$ cat config.mk
export PLATFORM = ihp-sg13g2
export DESIGN_NAME = seg_scan_display
export DESIGN_NICKNAME = d
export VERILOG_FILES = /design/src/rtl/seg_scan_display.sv
export SDC_FILE = /design/constraint.sdc
export NUM_CORES = 1
export LEC_CHECK = 0
export BUFFER_PORTS_ARGS = -buffer_cell sg13g2_buf_2
export CAP_MARGIN = 20
export CORE_MARGIN = 24
export CORE_UTILIZATION = 35
export CTS_CLUSTER_SIZE = 5
export DETAILED_ROUTE_END_ITERATION = 12
export GPL_TIMING_DRIVEN = 1
export PLACE_DENSITY_LB_ADDON = 0.3
export SLEW_MARGIN = 25
export SYNTH_ARGS = -nofsm -noshare
export SYNTH_HDL_FRONTEND = slang
export SYNTH_SLANG_ARGS = --single-unit
export TNS_END_PERCENT = 100
$ cat constraint.sdc
create_clock -name sysClk -period 1.1 [get_ports sysClk]
set_input_delay 0.055 -clock sysClk [delete_from_list [all_inputs] [get_ports sysClk]]
set_output_delay 0.055 -clock sysClk [all_outputs]
set_load 0.005 [all_outputs]
$ cat src/rtl/seg_scan_display.sv
// seg_scan_display: time-multiplexed common-anode 7-segment driver.
// Ports: sysClk/sysRst(async, low); load/digitsIn tear-free BCD capture;
//   blankLeadingZero; anode (one-hot low), seg {g..a} low, frameDone pulse.
module seg_scan_display #(
  parameter int DIGITS   = 4,
  parameter int SCAN_DIV = 4
) (
  input  logic                  sysClk,
  input  logic                  sysRst,
  input  logic                  load,
  input  logic [4*DIGITS-1:0]   digitsIn,
  input  logic                  blankLeadingZero,
  output logic [DIGITS-1:0]     anode,
  output logic [6:0]            seg,
  output logic                  frameDone
);

  localparam int IW = $clog2(DIGITS);
  localparam int PW = $clog2(SCAN_DIV);
  localparam logic [IW-1:0] LAST_IDX = IW'(DIGITS - 1);
  localparam logic [PW-1:0] LAST_PRE = PW'(SCAN_DIV - 1);
  localparam logic [DIGITS-1:0] ONE = DIGITS'(1);

  logic [PW-1:0]         r_presc;
  logic [IW-1:0]         r_scan_idx;
  logic [4*DIGITS-1:0]   r_shadow;
  logic [4*DIGITS-1:0]   r_snap;
  logic                  r_pending;

  logic                  w_presc_tc;
  logic                  w_wrap;
  logic [3:0]            w_digit;
  logic [DIGITS-1:0]     w_blank_mask;
  logic                  w_zero_run;
  logic                  w_blank;
  logic [6:0]            w_code;
  logic [DIGITS-1:0]     w_onehot;

  assign w_presc_tc = (r_presc == LAST_PRE);
  assign w_wrap     = w_presc_tc & (r_scan_idx == LAST_IDX);
  assign w_digit    = r_snap[{r_scan_idx, 2'b00} +: 4];
  assign w_onehot   = ONE << r_scan_idx;

  always_ff @(posedge sysClk or negedge sysRst) begin
    if (!sysRst) begin
      r_presc    <= '0;
      r_scan_idx <= '0;
    end else if (w_presc_tc) begin
      r_presc    <= '0;
      r_scan_idx <= (r_scan_idx == LAST_IDX) ? '0 : r_scan_idx + 1'b1;
    end else begin
      r_presc    <= r_presc + 1'b1;
    end
  end

  // Snapshot only moves on the wrap edge; a load on that very edge
  // bypasses the shadow since it is the newer request.
  always_ff @(posedge sysClk or negedge sysRst) begin
    if (!sysRst) begin
      r_shadow  <= '0;
      r_snap    <= '0;
      r_pending <= 1'b0;
    end else if (w_wrap) begin
      r_pending <= 1'b0;
      if (load)
        r_snap <= digitsIn;
      else if (r_pending)
        r_snap <= r_shadow;
    end else if (load) begin
      r_shadow  <= digitsIn;
      r_pending <= 1'b1;
    end
  end

  // Walk from the top digit down; the zero run ends at the first
  // nonzero code (dashes included). Digit 0 always shows.
  always_comb begin
    w_zero_run   = 1'b1;
    w_blank_mask = '0;
    for (int k = DIGITS - 1; k >= 0; k--) begin
      w_zero_run      = w_zero_run & (r_snap[4*k +: 4] == 4'd0);
      w_blank_mask[k] = w_zero_run & (k != 0);
    end
  end

  assign w_blank = blankLeadingZero & w_blank_mask[r_scan_idx];

  always_comb begin
    w_code = 7'b0111111;
    unique case (w_digit)
      4'd0:    w_code = 7'b1000000;
      4'd1:    w_code = 7'b1111001;
      4'd2:    w_code = 7'b0100100;
      4'd3:    w_code = 7'b0110000;
      4'd4:    w_code = 7'b0011001;
      4'd5:    w_code = 7'b0010010;
      4'd6:    w_code = 7'b0000010;
      4'd7:    w_code = 7'b1111000;
      4'd8:    w_code = 7'b0000000;
      4'd9:    w_code = 7'b0010000;
      default: w_code = 7'b0111111;
    endcase
  end

  always_ff @(posedge sysClk or negedge sysRst) begin
    if (!sysRst) begin
      anode     <= '1;
      seg       <= 7'b1111111;
      frameDone <= 1'b0;
    end else begin
      anode     <= ~w_onehot;
      seg       <= w_blank ? 7'b1111111 : w_code;
      frameDone <= w_wrap;
    end
  end

endmodule
==> results of run 1 <==
## per-stage QoR
step | std cells | worst slack [ns] | TNS, ns
after global placement | 259 | 0.0214 | 0
final | 289 | 0.0570 | 0
after CTS | 277 | 0.0298 | 0
after floorplan | 201 | 0.00658 | 0
after global routing | 289 | -0.0276 | -0.119
after detailed placement | 259 | -0.00714 | -0.00714
## area by class of cell
type	instances	area (um2)	area share, %
inverters	15	81.6	1.62
flip-flops and latches	49	2400	47.7
clock inverters	7	38.1	0.756
multi-input cells	127	1570	31.2
clock buffers	9	131	2.59
repair buffers	82	811	16.1
## logic make-up after synthesis
group | Yosys count | synth area share, %
buffers and inverters | 25 | 6.28
flip-flops | 49 | 56.9
XOR/XNOR | 5 | 1.72
AO/OA/AOI/OAI | 38 | 10.3
multiplexers | 20 | 10.5
AND/OR/NAND/NOR | 64 | 14.3
## cells in the mapped netlist (2+ instances only)
| master | instances |
|---|---|
| nand2_1 | 2 |
| a21oi_1 | 19 |
| mux2_1 | 16 |
| nand2b_1 | 2 |
| nor4_1 | 4 |
| buf_1 | 4 |
| nor2_1 | 10 |
| nand3_1 | 2 |
| xnor2_1 | 3 |
| mux4_1 | 4 |
| a221oi_1 | 2 |
| inv_1 | 15 |
| nor3_1 | 5 |
| xor2_1 | 2 |
| nor2_2 | 15 |
| o21ai_1 | 2 |
| a21oi_2 | 14 |
| nor2b_1 | 20 |
| dfrbpq_1 | 49 |
| buf_8 | 4 |
## worst min path at each step
stage	startpoint	end	slack, ns	cells after the start
5_1_grt	digitsIn[1]	r_shadow[1]$_DFFE_PN0P_	0.001	2
4_1_cts	digitsIn[5]	r_shadow[5]$_DFFE_PN0P_	0.004	2
6_report	digitsIn[1]	r_shadow[1]$_DFFE_PN0P_	0.02	2
2_1_floorplan	sysRst	anode[0]$_DFF_PN1_	0.15	0
3_5_place_dp	digitsIn[15]	r_shadow[15]$_DFFE_PN0P_	0.26	2
3_3_place_gp	digitsIn[0]	r_shadow[0]$_DFFE_PN0P_	0.26	2
## worst max-delay path, cell delays in order (launching register included)
cell and delay, ns:
dfrbpq_2 0.24, mux4_1 0.32, nor2_1 0.12, nor2_2 0.09, nor4_1 0.13
## repair_timing
item                                   CTS  global route
endpoints found under the hold margin    2            10
setup buffers                            0             2
setup endpoints to repair                2            18
pin swaps                                0             1
resized for setup                        2             6
hold buffers                             2            10
## power by group through the flow
| stage | clock network [mW] | registers, mW | logic [mW] |
|---|---|---|---|
| global placement | 0 | 2.62 | 0.339 |
| global route | 0.814 | 2.60 | 0.418 |
| CTS | 0.738 | 2.59 | 0.352 |
| finish | 0.713 | 2.59 | 0.375 |
| detailed placement | 0 | 2.62 | 0.345 |
| floorplan | 0 | 2.60 | 0.211 |
## registers in the layout, summed over array words and instances, names as in the netlist
signal	count
frameDone	1
anode	4
r_pending	1
r_snap	16
r_shadow	16
r_presc	2
r_scan_idx	2
seg	7
## per-layer routing
metal   vias to the layer above  share of wire [%]  global-route usage, %
Metal1                      898                  -                      -
Metal2                      673                 55                   9.84
Metal3                        6                 44                   6.34
Metal4                        0               0.31                      0
Metal5                        -                  0                      0
==> impl_metrics.yaml, run 1 <==
route:
  wl_metal3_mm: 3.01
  antenna_left: 0
  vias_per_cell: 5.46
  vias: 1577
  wl_per_cell_um: 23.4
  metal4_length_um: 21
  route.detailed.drc: 0
  firstDrtPassIters: 4
  drt-initial-drc-count: 71
  finalWirelength_mm: 6.78
  drt-metal2-wl_mm: 3.74
cells_and_area:
  drive_gt1_share_pct: 29.8
  num_antenna_cells: 0
  final_common_cell: "dfrbpq_1"
  postLayoutCellArea_um2: 5040
  final_core_util_pct: 43.5
  fin_nets: 304
  syn2layout_area_growth_pct: 19.5
  nFillCells: 716
  layout_common_cells: "dfrbpq_1, buf_2, buf_1"
clock_network:
  htree_levels: 3
  cts_made_buffers: 9
  clk_latency_ns: 0.24
  numClockSinks: 49
  clk_pin_slew_worst_paths_ns: 0.05
  cts-root-buf: "buf_4"
  cts_buffer_depth: 2
  cts_tree: "done"
worst_setup_path:
  reg2regPathDepth: 4
  worstSetupStartpointType: "flop"
  rrSetupSlack_ns: 0.06
  r2r-start: "r_scan_idx[0]$_DFFE_PN0P_"
  endpoint: "seg[4]$_DFF_PN1_"
  cp-end-kind: "flop"
  rr_endpoint: "seg[4]$_DFF_PN1_"
  crit_start: "r_scan_idx[0]$_DFFE_PN0P_"
  cp.required_ns: 1.19
  crit_path_max_fanout: 6
  path_class: "reg -> reg"
  critical_path_arrival_ns: 1.14
timing:
  fin_crit_ns: 1.04
  tightest_slew_ns: 0.220
  hold_slack_ns: 0.0159
  maxSlewHeadroom_pct: 91.2
  period_share_pct: 94.8
  drv_slew: 0
  rsz0062_at_grt: "true"
  setup_viol: 0
  fanout_violations: 0
  skew_ns: 0.00694
  max_clock_freq_mhz: 959
  hold_violations: 0
power_and_ir_drop:
  p_switching_mw: 0.608
  pwr-share-comb_pct: 10.2
  fin_total_pwr_mw: 3.68
  switching_share_pct: 16.5
  p_int_mw: 3.07
  vdd_drop_max_mv: 8.11
  p_leak_nw: 436
  seqPwrFrac_pct: 70.4
  p_clk_share_pct: 19.4
  p_per_area_nw_per_um2: 729
die:
  io-pin-count: 32
  nWellTaps: 0
  die_h_um: 158
  rows: 28
  initial_core_util_pct: 36.4
  core_um2: 11600
  dieArea_um2: 24900
  die_w_um: 158
synthesis:
  synth.avg_cell_area_um2: 21.0
  ys_types: 27
  synthTopCellsByArea: "dfrbpq_1, mux2_1, a21oi_2"
  synth_fp_nets: 221
  ys_ff_latch: 49
  ys.flop_type: "dfrbpq_1"
  netlist.top_cell.by_area: "dfrbpq_1"
  ys_warn_count: 1
  synth-seq-area-share_pct: 56.9
  syn_inst: 201
  netlist_area_um2: 4220
  post-synth-top-area-fraction_pct: 56.9
global_routing:
  overflow: 0
  grt_max_degree: 9
  grt_pass1_wl_mm: 10.7
  antenna_found_initial: 0
  grtUsageTotal_pct: 3.95
  first_global_vias: 1696
placement:
  port-buffer-count: 31
  dpl.hpwl_mm: 5.21
  place_area_um2: 4620
  place_congestion: 0.465
run:
  maxCapViolCount: 0
outcome:
  status: "complete, no violations"
hold_path:
  min_path_type: "in -> reg"
Power figures use the tool's default switching activity.
==> inputs of run 2 (changes only) <==
--- a/config.mk
+++ b/config.mk
@@ -5,7 +5,7 @@
 export SDC_FILE = /design/constraint.sdc
 export NUM_CORES = 1
 export LEC_CHECK = 0
-export BUFFER_PORTS_ARGS = -buffer_cell sg13g2_buf_2
+export BUFFER_PORTS_ARGS = -buffer_cell sg13g2_buf_1
 export CAP_MARGIN = 20
 export CORE_MARGIN = 24
 export CORE_UTILIZATION = 35
@@ -13,6 +13,7 @@
 export DETAILED_ROUTE_END_ITERATION = 12
 export GPL_TIMING_DRIVEN = 1
 export PLACE_DENSITY_LB_ADDON = 0.3
+export RECOVER_POWER = 25
 export SLEW_MARGIN = 25
 export SYNTH_ARGS = -nofsm -noshare
 export SYNTH_HDL_FRONTEND = slang
==> run 2 against run 1 <==
  * Clock skew down 0.0028 ns
  * Total power down 0.65%
  * Flip-flop and latch count unchanged
  * Critical path type unchanged
==> impl_metrics.yaml, run 2 (synthesis results as in run 1) <==
clock_network:
  cts_tree: "done"
  numClockSinks: 49
  clk_latency_ns: 0.24
  htree_levels: 3
  cts_made_buffers: 9
  cts_buffer_depth: 2
  cts-root-buf: "buf_4"
  clk_pin_slew_worst_paths_ns: 0.05
power_and_ir_drop:
  p_int_mw: 3.05
  vdd_drop_max_mv: 6.48
  p_switching_mw: 0.602
  p_clk_share_pct: 19.4
  seqPwrFrac_pct: 71.0
  p_leak_nw: 440
  pwr-share-comb_pct: 9.6
  p_per_area_nw_per_um2: 730
  switching_share_pct: 16.5
worst_setup_path:
  critical_path_arrival_ns: 1.12
  crit_start: "r_scan_idx[1]$_DFFE_PN0P_"
  reg2regPathDepth: 5
  worstSetupStartpointType: "flop"
  slowest_delay_ns: 0.24
  r2r-start: "r_scan_idx[1]$_DFFE_PN0P_"
  rr_endpoint: "seg[3]$_DFF_PN1_"
  endpoint: "seg[3]$_DFF_PN1_"
  crit_path_max_fanout: 7
  path_cells: "buf_2 -> mux4_1 -> inv_1 -> nor2_2 -> nor4_1"
  slowest_stage: "dfrbpq_2"
  path_class: "reg -> reg"
  rrSetupSlack_ns: 0.07
  cp-end-kind: "flop"
  cp.required_ns: 1.19
die:
  initial_core_util_pct: 36.4
  rows: 28
  dieArea_um2: 24900
  die_h_um: 158
  io-pin-count: 32
  core_um2: 11600
  nWellTaps: 0
  die_w_um: 158
timing:
  fin_crit_ns: 1.03
  period_share_pct: 93.9
  fanout_violations: 0
  setup_viol: 0
  drv_slew: 0
  hold_violations: 0
  skew_ns: 0.00411
  tns_ns: 0
  max_clock_freq_mhz: 968
  tightest_slew_ns: 0.214
  maxSlewHeadroom_pct: 91.5
cells_and_area:
  reg_top3: "r_shadow (16), r_snap (16), seg (7)"
  postLayoutCellArea_um2: 5000
  final_common_cell: "buf_1"
  syn2layout_area_growth_pct: 18.5
  fin_nets: 305
  fin_cells: 290
  layout_common_cells: "buf_1, dfrbpq_1, inv_1"
  num_antenna_cells: 0
  drive_gt1_share_pct: 19.3
  final_core_util_pct: 43.2
  nFillCells: 701
hold_path:
  whs_path_depth: 2
  min_path_type: "in -> reg"
placement:
  place_area_um2: 4640
  port-buffer-count: 31
  place_congestion: 0.464
  dpl.hpwl_mm: 5.22
  placedCellCount: 261
route:
  finalWirelength_mm: 6.64
  vias: 1596
  route.detailed.drc: 0
  antenna_left: 0
  wl_per_cell_um: 22.9
  vias_per_cell: 5.50
  firstDrtPassIters: 4
  drt-initial-drc-count: 59
global_routing:
  grt_pass1_wl_mm: 10.3
  antenna_found_initial: 0
  grtUsageTotal_pct: 3.84
  first_global_vias: 1644
  grt_max_degree: 9
  overflow: 0
run:
  maxCapViolCount: 0
outcome:
  status: "complete, no violations"
-- run 2: cell count changes in the layout (fill, tap and decap cells not counted), sizes merged --
cell / delta
buf: +4
dlygate4sd3: -3
-- run 2: how the worst min path moves through the flow --
| stage | start | endpoint |
|---|---|---|
| floorplan | sysRst | anode[0]$_DFF_PN1_ |
| global placement | digitsIn[0] | r_shadow[0]$_DFFE_PN0P_ |
| detailed placement | digitsIn[0] | r_shadow[0]$_DFFE_PN0P_ |
| CTS | digitsIn[0] | r_shadow[0]$_DFFE_PN0P_ |
| global route | digitsIn[14] | r_shadow[14]$_DFFE_PN0P_ |
| finish | digitsIn[11] | r_shadow[11]$_DFFE_PN0P_ |
-- run 2: per-layer routing --
metal	wire length [um]	global-route usage [%]	vias up
Metal3	3050	6.50	13
Metal5	0	0	-
Metal1	-	-	901
Metal4	69	0	0
Metal2	3530	9.13	682
-- run 2: worst max-delay path: cells and delay by family, from the launching register on --
| family | cells | cell delay (ns) |
|---|---|---|
| DFF | 1 | 0.24 |
| and+or+nand+nor | 2 | 0.24 |
| muxes | 1 | 0.23 |
| buffers and inverters | 2 | 0.18 |
-- run 2: stage by stage --
step                hold slack, ns  total power [mW]  setup WS (ns)
CTS                        0.00244              3.66         0.0274
global route              0.000270              3.81       -0.00156
finish                      0.0237              3.65         0.0671
detailed placement           0.261              2.95         0.0123
floorplan                    0.152              2.81        0.00658
global placement             0.258              2.94         0.0352
-- run 2: area by class of cell --
type / count / area [um2] / share of cell area (%)
timing repair buffer: 83 / 784 / 15.7
inverter: 15 / 81.6 / 1.63
clock inverter: 7 / 38.1 / 0.762
sequential: 49 / 2400 / 48.1
multi-input combinational: 127 / 1560 / 31.2
clock buffer: 9 / 131 / 2.61
-- run 2: repair_timing --
| action | CTS | global route |
|---|---|---|
| pin swaps | 0 | 0 |
| hold buffers | 0 | 9 |
| endpoints found under the setup margin | 4 | 5 |
| endpoints found under the hold margin | 0 | 9 |
| setup buffers | 0 | 4 |
| resized for setup | 2 | 6 |
| cloned | 0 | 0 |
-- run 2: power by group through the flow --
stage	sequential, mW	combinational, mW	clock [mW]
after floorplan	2.60	0.211	0
after global placement	2.62	0.325	0
final	2.59	0.351	0.710
after CTS	2.59	0.332	0.740
after global routing	2.60	0.394	0.821
after detailed placement	2.62	0.330	0
==> inputs of run 3 (changes only) <==
--- a/config.mk
+++ b/config.mk
@@ -9,9 +9,11 @@
 export CAP_MARGIN = 20
 export CORE_MARGIN = 24
 export CORE_UTILIZATION = 35
+export CTS_BUF_LIST = sg13g2_buf_16
 export CTS_CLUSTER_SIZE = 5
 export DETAILED_ROUTE_END_ITERATION = 12
 export GPL_TIMING_DRIVEN = 1
+export MAX_ROUTING_LAYER = Metal4
 export PLACE_DENSITY_LB_ADDON = 0.3
 export RECOVER_POWER = 25
 export SLEW_MARGIN = 25
==> run 3 against run 2 <==
  * First-iteration DRC count up 6.8%
  * Clock skew fell by 0.0021 ns
  * Non-clock buffer count down 9
  * Wire length grew 0.56%
  * Clock power increased by 150%
  * Critical path depth stayed put
  * Total power up 28%
  * Maximum frequency fell by 1.3%
  * Via count shrank 1.1%
  * Design area is 2.5% higher
  * Worst hold slack better by 0.074 ns
==> impl_metrics.yaml, run 3 (synthesis results as in run 1) <==
route:
  wl_per_cell_um: 23.8
  metal4_length_um: 73
  antenna_left: 0
  wl_metal3_mm: 3.00
  drt-metal2-wl_mm: 3.61
  route.detailed.drc: 0
  vias: 1579
  vias_per_cell: 5.62
  finalWirelength_mm: 6.68
  firstDrtPassIters: 4
  drt-initial-drc-count: 63
hold_path:
  min_path_type: "in -> reg"
cells_and_area:
  final-seq-area_um2: 2400
  fin_nets: 296
  layout_common_cells: "buf_1, dfrbpq_1, inv_1"
  fin_cells: 281
  drive_gt1_share_pct: 18.9
  num_antenna_cells: 0
  final_core_util_pct: 44.2
  syn2layout_area_growth_pct: 21.5
  final_common_cell: "buf_1"
  nFillCells: 690
  reg_top3: "r_shadow (16), r_snap (16), seg (7)"
  postLayoutCellArea_um2: 5120
  multi_input_area_um2: 1560
power_and_ir_drop:
  fin_total_pwr_mw: 4.68
  p_clk_share_pct: 37.2
  p_switching_mw: 0.744
  p_leak_nw: 439
  seqPwrFrac_pct: 55.7
  p_int_mw: 3.93
  switching_share_pct: 15.9
  pwr-share-comb_pct: 7.1
  vdd_drop_max_mv: 6.90
  p_per_area_nw_per_um2: 912
placement:
  place_area_um2: 4640
  dpl.hpwl_mm: 5.22
  port-buffer-count: 31
  placedCellCount: 261
  dpl_worst_slack_ns: 0.0123
  place_congestion: 0.568
global_routing:
  grt_pass1_wl_mm: 10.4
  first_global_vias: 1658
  grtUsageTotal_pct: 5.34
  antenna_found_initial: 0
  overflow: 0
  grt_max_degree: 9
run:
  maxCapViolCount: 0
timing:
  fanout_violations: 0
  setup_viol: 0
  tightest_slew_ns: 0.201
  hold_violations: 0
  maxSlewHeadroom_pct: 92.0
  period_share_pct: 95.2
  hold_slack_ns: 0.0977
  tns_ns: 0
  fin_crit_ns: 1.05
  drv_slew: 0
  max_clock_freq_mhz: 955
  skew_ns: 0.00202
  fin_ws_ns: 0.0531
worst_setup_path:
  cp.required_ns: 1.14
  worstSetupStartpointType: "flop"
  path_class: "reg -> reg"
  critical_path_arrival_ns: 1.08
  crit_path_max_fanout: 7
  cp-end-kind: "flop"
die:
  dieArea_um2: 24900
  initial_core_util_pct: 36.4
  nWellTaps: 0
  io-pin-count: 32
  die_w_um: 158
  die_h_um: 158
  rows: 28
  core_um2: 11600
clock_network:
  clk_latency_ns: 0.16
  htree_levels: 3
  cts_made_buffers: 9
  numClockSinks: 49
  cts_tree: "done"
  cts-root-buf: "buf_16"
  clk_pin_slew_worst_paths_ns: 0.02
  cts-hold-fix-buffers: 0
  cts_buffer_depth: 2
outcome:
  status: "complete, no violations"
[run 3: cell types whose count changed in the layout (fill, tap and decap cells not counted), sizes merged]
cell,change
dlygate4sd3,-9
[run 3: layout make-up]
class / instances / share of cell area [%]
clock inverters: 7 / 0.744
flip-flops and latches: 49 / 46.9
multi-input cells: 127 / 30.5
repair buffers: 74 / 12.3
clock buffers: 9 / 7.97
inverters: 15 / 1.59
[run 3: worst max-delay path: stages, from the launching register on]
cell      delay (ns)
dfrbpq_2        0.22
buf_1           0.12
mux4_1          0.24
buf_1           0.09
nor3_1          0.16
nor4_1          0.08
[run 3: routing by layer]
layer	track usage, %	part of all wire (%)
Metal2	9.20	54
Metal3	6.48	45
Metal4	0	1.1
Metal5	-	0
[run 3: path summary, 6_finish.rpt]
check,start,endpoint,slack [ns],depth (start not counted)
worst max-delay path,r_scan_idx[1]$_DFFE_PN0P_,seg[3]$_DFF_PN1_,0.05,5
worst min-delay path,digitsIn[0],r_shadow[0]$_DFFE_PN0P_,0.1,2
worst max register to register,r_scan_idx[1]$_DFFE_PN0P_,seg[3]$_DFF_PN1_,0.05,5
worst min register to register,r_presc[1]$_DFF_PN0_,r_presc[1]$_DFF_PN0_,0.29,1
max in group asynchronous,sysRst,r_snap[2]$_DFFE_PN0P_,0.53,3
min in group asynchronous,sysRst,seg[2]$_DFF_PN1_,0.20,1
[run 3: power by group through the flow]
| stage | logic (mW) | clock network (mW) | registers, mW |
|---|---|---|---|
| final | 0.331 | 1.74 | 2.60 |
| after global routing | 0.373 | 1.85 | 2.62 |
| after CTS | 0.333 | 1.77 | 2.61 |
| after detailed placement | 0.330 | 0 | 2.62 |
| after global placement | 0.325 | 0 | 2.62 |
| after floorplan | 0.211 | 0 | 2.60 |
[run 3: what timing repair did]
action / in CTS / in global routing
setup buffers: 0 / 4
pin swaps: 0 / 0
resized for setup: 2 / 3
endpoints found under the setup margin: 4 / 5
hold endpoints to repair: 0 / 0
